**src/rtl/uop_queue.sv**
```systemverilog
// rtl/uop_queue.sv - micro-op buffer between decode and execute
// Accepts 1-3 uop groups per cycle and issues one uop per cycle in program order.
module uop_queue #(
  parameter int DEPTH = 8,
  parameter int UOP_W = 20
) (
  input  logic                       clk,
  input  logic                       a_rst,
  input  logic                       flush,
  output logic                       feed_req,
  input  logic                       feed_ack,
  input  logic [UOP_W-1:0]           uop_0,
  input  logic [UOP_W-1:0]           uop_1,
  input  logic [UOP_W-1:0]           uop_2,
  input  logic [1:0]                 uop_count,
  output logic [UOP_W-1:0]           uop_out,
  output logic                       uop_last,
  output logic                       uop_valid,
  input  logic                       uop_ready,
  output logic [$clog2(DEPTH):0]     level
);

  localparam int PTR_W = $clog2(DEPTH);
  localparam logic [PTR_W:0] MAX_FILL = (PTR_W+1)'(DEPTH - 3);

  logic [UOP_W:0]   mem [DEPTH];
  logic [PTR_W-1:0] wr_ptr;
  logic [PTR_W-1:0] rd_ptr;
  logic [PTR_W-1:0] wr_ptr_1;
  logic [PTR_W-1:0] wr_ptr_2;
  logic [1:0]       cnt_eff;
  logic [1:0]       n;
  logic [PTR_W:0]   n_lvl;
  logic             wr_en;
  logic             pop;
  logic [UOP_W:0]   head;

  // A count of 3 is treated as a 3-uop group.
  assign cnt_eff  = (uop_count == 2'd3) ? 2'd2 : uop_count;
  assign n        = cnt_eff + 2'd1;
  assign wr_ptr_1 = wr_ptr + PTR_W'(1);
  assign wr_ptr_2 = wr_ptr + PTR_W'(2);

  assign feed_req  = (level <= MAX_FILL) & ~flush;
  assign wr_en     = feed_ack & feed_req;
  assign uop_valid = (level != '0);
  assign pop       = uop_valid & uop_ready & ~flush;
  assign n_lvl     = wr_en ? (PTR_W+1)'(n) : '0;

  assign head     = mem[rd_ptr];
  assign uop_out  = head[UOP_W-1:0];
  assign uop_last = uop_valid & head[UOP_W];

  always_ff @(posedge clk or negedge a_rst) begin
    if (!a_rst) begin
      wr_ptr <= '0;
      rd_ptr <= '0;
      level  <= '0;
    end else if (flush) begin
      wr_ptr <= '0;
      rd_ptr <= '0;
      level  <= '0;
    end else begin
      if (wr_en) wr_ptr <= wr_ptr + PTR_W'(n);
      if (pop)   rd_ptr <= rd_ptr + PTR_W'(1);
      level <= level + n_lvl - (PTR_W+1)'(pop);
    end
  end

  // Storage is not reset; only the uop_0 entry carries the last flag.
  always_ff @(posedge clk) begin
    if (wr_en) begin
      case (cnt_eff)
        2'd2: begin
          mem[wr_ptr]   <= {1'b0, uop_2};
          mem[wr_ptr_1] <= {1'b0, uop_1};
          mem[wr_ptr_2] <= {1'b1, uop_0};
        end
        2'd1: begin
          mem[wr_ptr]   <= {1'b0, uop_1};
          mem[wr_ptr_1] <= {1'b1, uop_0};
        end
        default: begin
          mem[wr_ptr]   <= {1'b1, uop_0};
        end
      endcase
    end
  end

endmodule

```
**config.mk**
```make
export PLATFORM = ihp-sg13g2
export DESIGN_NAME = uop_queue
export DESIGN_NICKNAME = d
export VERILOG_FILES = /design/src/rtl/uop_queue.sv
export SDC_FILE = /design/constraint.sdc
export NUM_CORES = 1
export LEC_CHECK = 0
export ABC_CLOCK_PERIOD_IN_PS = 1600
export BUFFER_PORTS_ARGS = -buffer_cell sg13g2_buf_2
export CAP_MARGIN = 20
export CORE_MARGIN = 22
export CORE_UTILIZATION = 55
export DETAILED_ROUTE_END_ITERATION = 7
export GPL_ROUTABILITY_DRIVEN = 0
export GPL_TIMING_DRIVEN = 0
export PLACE_DENSITY = 0.78
export SYNTH_ARGS = -nofsm -noshare
export SYNTH_HDL_FRONTEND = slang
export SYNTH_SLANG_ARGS = --single-unit
```
**constraint.sdc**
```tcl
create_clock -name clk -period 1.6 [get_ports clk]
set_input_delay 0.32 -clock clk [delete_from_list [all_inputs] [get_ports clk]]
set_output_delay 0.32 -clock clk [all_outputs]
set_load 0.05 [all_outputs]
```
==> results of run 1 <==
-- worst paths after layout --
check	to	slack, ps	cells after the start	start
min in group clk	rd_ptr[0]	190	3	flush
min	rd_ptr[1]	130	1	a_rst
max in group asynchronous	rd_ptr[0]	1150	2	a_rst
min reg2reg	mem[5][20]	300	2	mem[5][20]
max reg2reg	mem[6][3]	-80	11	wr_ptr[2]
max	mem[6][3]	-80	11	wr_ptr[2]
-- kinds of logic (layout without fill, tap and decap cells) --
logic type                count (synthesis)  after routing  synth area share
and+or+nand+nor                         128            128           0.05276
DFF                                     178            178            0.4063
AOI/OAI and AO/OA                       365            365            0.1697
buffers and inverters                   245            488           0.08692
muxes                                   284            284            0.2792
xor gates and xnor gates                  7              7          0.004735
other                                     1            168         0.0003382
-- area by class of cell --
| type | count | area, um^2 |
|---|---|---|
| sequential | 178 | 8727 |
| buffer | 140 | 1452 |
| clock buffer | 49 | 1504 |
| timing repair buffer | 210 | 2843 |
| tie | 168 | 1219 |
| clock inverter | 14 | 76.20 |
| inverter | 75 | 410.1 |
| fill | 1654 | 11530 |
| multi-input combinational | 784 | 11010 |
-- metrics by stage --
step                utilization  power [mW]  setup TNS [ps]  hold WS, ps
finish                   0.7026       20.49          -797.3        131.3
global route             0.7026       21.09           -3589        113.3
CTS                      0.6902       20.01           -1426        101.8
detailed placement       0.6184       14.63          -96760        286.8
global placement         0.6010       14.36          -60260        281.1
floorplan                     -       13.09          -838.7        262.2
-- report_power, final --
part	switching [mW]	internal [mW]
logic	3.24	3.53
clock network	1.57	3.00
registers	0.682	8.46
-- timing repair --
item,CTS,global route
endpoints found under the setup margin,190,185
gates resized for setup,223,84
pin swaps,9,14
setup buffers,33,15
-- metal layers --
metal   global-route usage  up-vias  wire (um)
Metal2              0.3344     5521      28480
Metal4             0.02160       71       8093
Metal1                   -     5231          -
Metal3              0.2144     1010      26710
Metal5           0.0008902        -        586
-- cell usage after synthesis, drive strengths merged, types with 2 or more instances --
cell type	number	area share
nor3	7	0.0030
nand3	5	0.0021
and2	7	0.0030
mux4	42	0.075
inv	75	0.019
buf	170	0.068
a21o	5	0.0030
a221oi	2	0.0014
xor2	3	0.0020
nor4	7	0.0056
nand4	5	0.0025
o21ai	179	0.076
and3	3	0.0018
nor2b	4	0.0017
or2	4	0.0017
nor2	47	0.016
dfrbpq	178	0.41
a22oi	170	0.086
a21oi	9	0.0038
mux2	242	0.20
nand2	27	0.0093
nand2b	8	0.0034
xnor2	4	0.0027
-- sequential cells by signal (all words and copies together), names as in the netlist --
name    flops
mem       168
wr_ptr      3
rd_ptr      3
level       4
==> results.md, run 1 <==
* Status: finished, violations left
* Failing checks: fanout limit, setup timing
* Cell seen most often among critical-path stages: sg13g2_buf_2
* Area Overhead vs Synth at 26.91%
* Rel. slew slack at 0.8674
* Number of hold buffers added after cts at 0
* Largest net degree at the start of global routing at 17
* CTS clk-pin slew, worst paths at 30 ps
* Family with the most delay on the worst path: buffers and inverters
* Final setup skew at 17.67 ps
* Tap Count at 0
* Die boundary width at 241.6 um
* Max Clock Freq at 594.2 MHz
* Commonest non-fill, non-tap cell in the layout: sg13g2_mux2_1
* Delay of the slowest cell on the worst path at 220 ps
* HPWL after detailed placement at 45.50 mm
* Share of cells above drive strength 1 at 0.2114
* Number of H-tree levels at 5
* Actual transition at the worst max-transition pin at 332.6 ps
* Power density over the cells at 751.9 nW/um^2
* Via count of the first global-routing pass at 11182
* Die footprint at 58350 um^2
* Register area share after synthesis at 0.4063
* CTS buffer count at 49
* DR vias/cell at 7.313
* Mapped Cells at 1208
* Skew-Pair Late Insertion Delay at 390 ps
* Critical Path Sink Type: register
* Mean instance size in the synthesized netlist at 17.77 um^2
* CTS tree: built
* Cell total after placement at 1537
* Global-route wire length before repair at 89.91 mm
* Area post-placement at 23980 um^2
* Critical-path top delay cell: sg13g2_dfrbpq_1
* Number of register bits inferred by synthesis at 178
* Starting utilization of the core area at 0.5536
* Non-filler instance count after layout at 1618
* DR pass1 iterations at 5
* Worst Path Arrival at 1920 ps
* Number of different library cells in the post-synthesis netlist at 35
* Path category of the worst min-delay check: in -> async
* Unrepaired setup endpoints after global routing: yes
* Slew Limit Fails at 0
* Post-route DRC violation count at 0
* Final period util at 1.052
* Cell at the root of the clock tree: sg13g2_buf_8
* Clk buf depth at 3
* Final setup violating endpoints at 34
* Final routed wire length divided by cell count at 39.47 um
* Endpoints failing hold at 0
* Row count at 52
* Kind of critical path: reg -> reg
* Num Clock Sinks at 178
* Layout Nets at 1673
* Via Count at 11833
* GRT Util Overall at 0.1390
* Commonest non-fill, non-tap cells in the layout: sg13g2_mux2_1 (215), sg13g2_o21ai_1 (179), sg13g2_dfrbpq_1 (174), sg13g2_a22oi_1 (170), sg13g2_tiehi (168)
* Number of max-capacitance violations reported at 0
* Most used flip-flop cell after synthesis: sg13g2_dfrbpq_1
* Pleak at 965.8 nW
* Final critical-path required period at 1683 ps
* Count of buffers inserted at the top-level ports at 69
* Final std cell area, no fill at 27240 um^2
* Peak supply drop at 14.44 mV
* Wire length after detailed routing at 63.87 mm
* Buf/Inv on CP at 6
* Worst path cell trace: buf_2, buf_2, nand2b_1, nor4_2, buf_1, nand2_2, buf_2, buf_8, buf_16, mux2_1, o21ai_1
* Final worst slack at -82.87 ps
* Core Footprint at 38780 um^2
* I/O pins at 94
* Count of warnings emitted by yosys at 1
* Iter 0 DRT Violations at 1296
* Dpl ws at -648.1 ps
* Height of the die at 241.6 um
* Number of max-fanout violations in the final report at 1
* Number of antenna cells inserted at 0
* CP Launch Type: register
* Total standard cell area after synthesis at 21470 um^2
* Antenna violations before repair at 0
* Biggest fanout along the worst timing path at 8
* Data required, critical path at 1840 ps
* Total congestion overflow at 0
* Remaining antenna violation count at 0
Note: power is estimated with default switching activity, not from simulation.
==> run 2: changes to the inputs <==
--- a/config.mk
+++ b/config.mk
@@ -13,7 +13,7 @@
 export DETAILED_ROUTE_END_ITERATION = 7
 export GPL_ROUTABILITY_DRIVEN = 0
 export GPL_TIMING_DRIVEN = 0
-export PLACE_DENSITY = 0.78
+export PLACE_DENSITY = 0.75
 export SYNTH_ARGS = -nofsm -noshare
 export SYNTH_HDL_FRONTEND = slang
 export SYNTH_SLANG_ARGS = --single-unit
==> run 2 against run 1 <==
The run still ends with fanout limit, setup timing unresolved. Flip-flop and latch count did not move. Hold slack got worse by 1.4 ps. Non-clock buffer count rose by 5. Die area did not move. Setup slack got worse by 11 ps. Clock skew fell by 12 ps. Count of clock-buffer cells in the layout did not move. First-iteration DRC count fell by 8.3%. Maximum frequency fell by 0.64%. Global-route usage barely moved. Clock power barely moved. Largest cell class unchanged.
==> results.md, run 2 (same netlist as run 1, synthesis figures left out) <==
* Status: finished, violations left (unchanged)
* Failing checks: fanout limit, setup timing (unchanged)
* I/O pins at 94 (unchanged)
* Registers with the highest flip-flop counts: mem: 168 flops, level: 4 flops (unchanged)
* CP Launch Type: register (unchanged)
* DR pass1 iterations at 5 (unchanged)
* Int Power at 14.93 mW (was 14.99 mW)
* Clock Power Share at 0.224 (was 0.223)
* Logic depth of the worst register-to-register path at 9 (was 11)
* Final setup skew at 5.628 ps (was 17.67 ps)
* Total congestion overflow at 0 (unchanged)
* Total chip power at 20.40 mW (was 20.49 mW)
* Die footprint at 58350 um^2 (unchanged)
* CTS buffer count at 49 (unchanged)
* Number of hold buffers added after cts at 0 (unchanged)
* Core Footprint at 38780 um^2 (unchanged)
* Number of max-capacitance violations reported at 0 (unchanged)
* Commonest non-fill, non-tap cells in the layout: sg13g2_mux2_1 (211), sg13g2_o21ai_1 (179), sg13g2_dfrbpq_1 (172), sg13g2_a22oi_1 (170), sg13g2_tiehi (168) (was sg13g2_mux2_1 (215), sg13g2_o21ai_1 (179), sg13g2_dfrbpq_1 (174), sg13g2_a22oi_1 (170), sg13g2_tiehi (168))
* Area Overhead vs Synth at 26.48% (was 26.91%)
* Largest register FFs at 168 (unchanged)
* Post-layout utilization of the core at 0.7002 (was 0.7026)
* Power density over the cells at 751.2 nW/um^2 (was 751.9 nW/um^2)
* Reg-to-Reg Start: level[1] (was wr_ptr[2])
* Clk buf depth at 3 (unchanged)
* Via count of the first global-routing pass at 11055 (was 11182)
* Largest net degree at the start of global routing at 17 (unchanged)
* Commonest non-fill, non-tap cell in the layout: sg13g2_mux2_1 (unchanged)
* Height of the die at 241.6 um (unchanged)
* Global-route wire length before repair at 89.65 mm (was 89.91 mm)
* Final critical-path required period at 1694 ps (was 1683 ps)
* Final TNS setup at -988.3 ps (was -797.3 ps)
* Dpl ws at -676.6 ps (was -648.1 ps)
* Count of buffers inserted at the top-level ports at 69 (unchanged)
* Skew-Pair Late Insertion Delay at 380 ps (was 390 ps)
* Rel. slew slack at 0.8777 (was 0.8674)
* Wire length after detailed routing at 63.21 mm (was 63.87 mm)
* Peak supply drop at 12.58 mV (was 14.44 mV)
* Tap Count at 0 (unchanged)
* Kind of critical path: reg -> out (was reg -> reg)
* HPWL after detailed placement at 45.79 mm (was 45.50 mm)
* Final routed wire length divided by cell count at 38.94 um (was 39.47 um)
* Final period util at 1.059 (was 1.052)
* Die boundary width at 241.6 um (unchanged)
* Final setup violating endpoints at 30 (was 34)
* Share of power burned in registers at 0.448 (was 0.446)
* Worst Path Arrival at 1370 ps (was 1920 ps)
* Layout Nets at 1678 (was 1673)
* Via Count at 11665 (was 11833)
* Switching share of power at 0.2681 (was 0.2680)
* Terminus of the critical flop-to-flop path: mem[6][2] (was mem[6][3])
* CTS clk-pin slew, worst paths at 30 ps (about the same)
* Iter 0 DRT Violations at 1188 (was 1296)
* Num Clock Sinks at 178 (unchanged)
* Antenna violations before repair at 0 (unchanged)
* Capture point of the critical path: uop_out[9] (was mem[6][3])
* Final worst slack at -93.74 ps (was -82.87 ps)
* Data required, critical path at 1280 ps (was 1840 ps)
* Number of H-tree levels at 5 (unchanged)
* Slew Limit Fails at 0 (unchanged)
* Row count at 52 (unchanged)
* Setup crit start: rd_ptr[0] (was wr_ptr[2])
* Starting utilization of the core area at 0.5536 (unchanged)
* FF-to-FF setup slack at -80 ps (about the same)
* Biggest fanout along the worst timing path at 8 (unchanged)
* Remaining antenna violation count at 0 (unchanged)
* Post-route DRC violation count at 0 (unchanged)
* Combinational share of power at 0.328 (was 0.331)
* Unrepaired setup endpoints after global routing: yes (unchanged)
* Share of cells above drive strength 1 at 0.2083 (was 0.2114)
* Number of antenna cells inserted at 0 (unchanged)
* Critical Path Sink Type: output pin (was register)
* DR vias/cell at 7.187 (was 7.313)
* Path category of the worst min-delay check: in -> async (unchanged)
* Endpoints failing hold at 0 (unchanged)
* Max Clock Freq at 590.4 MHz (was 594.2 MHz)
* Number of max-fanout violations in the final report at 1 (unchanged)
* Cell at the root of the clock tree: sg13g2_buf_8 (unchanged)
* Actual transition at the worst max-transition pin at 306.6 ps (was 332.6 ps)
* CTS tree: built (unchanged)
* GRT Util Overall at 0.1389 (was 0.1390)
* Switching power at 5.468 mW (was 5.491 mW)
* Pleak at 956.3 nW (was 965.8 nW)
* Top reg by flops: mem (unchanged)
run 2: cell count changes in the layout (fill, tap and decap cells not counted), moves of 2 or more:
cell             previous run  this run
sg13g2_buf_1              113       130
sg13g2_buf_2              138       133
sg13g2_buf_4               46        42
sg13g2_mux2_1             215       211
sg13g2_mux2_2              27        31
sg13g2_buf_16              30        27
sg13g2_dfrbpq_1           174       172
sg13g2_dfrbpq_2             4         6
run 2: area by class of cell:
class | instances | area, um^2
fillers | 1690 | 11630
multi-input cells | 784 | 11030
flip-flops and latches | 178 | 8731
repair buffers | 219 | 2887
clock buffers | 49 | 1504
plain buffers | 136 | 1292
tie cells | 168 | 1219
inverters | 75 | 410.1
clock inverters | 14 | 76.20
run 2: per-layer routing:
layer   vias up  track usage  routed length, um
Metal1     5244            -                  -
Metal2     5507       0.3336              28530
Metal3      881       0.2201              27490
Metal4       33      0.01470               6948
Metal5        -    0.0007121                243
run 2: per-stage QoR:
step	cell area [um^2]	hold WS [ps]	cells
2_1_floorplan	22680	262.2	1375
3_3_place_gp	23300	275.0	1444
3_5_place_dp	23980	281.6	1537
4_1_cts	26730	98.04	1615
5_1_grt	27150	92.41	1623
6_report	27150	129.8	1623
run 2: worst min path at each step:
stage | start | endpoint | cells after the start
after floorplan | mem[5][20] | mem[5][20] | 2
after global placement | mem[5][20] | mem[5][20] | 2
after detailed placement | mem[5][20] | mem[5][20] | 2
after CTS | a_rst | rd_ptr[1] | 1
after global routing | a_rst | rd_ptr[1] | 1
final | a_rst | rd_ptr[1] | 1
run 2: power by group through the flow:
stage	Combinational [mW]	Sequential (mW)	Clock, mW
2_1_floorplan	4.15	8.94	0
3_3_place_gp	5.32	9.06	0
3_5_place_dp	5.52	9.12	0
4_1_cts	6.34	9.10	4.54
5_1_grt	7.06	9.23	4.75
6_report	6.69	9.14	4.58
run 2: repair_timing:
action | 4_1_cts | 5_1_grt
gates resized for setup | 218 | 82
setup endpoints to repair | 191 | 183
setup buffers | 30 | 28
pin swaps | 9 | 13
run 2: worst max-delay path, stage by stage, from the launching register on:
cell and delay [ps]:
sg13g2_dfrbpq_2 210, sg13g2_buf_16 90, sg13g2_buf_8 80, sg13g2_buf_16 90, sg13g2_mux4_1 250, sg13g2_mux2_1 170, sg13g2_buf_8 110
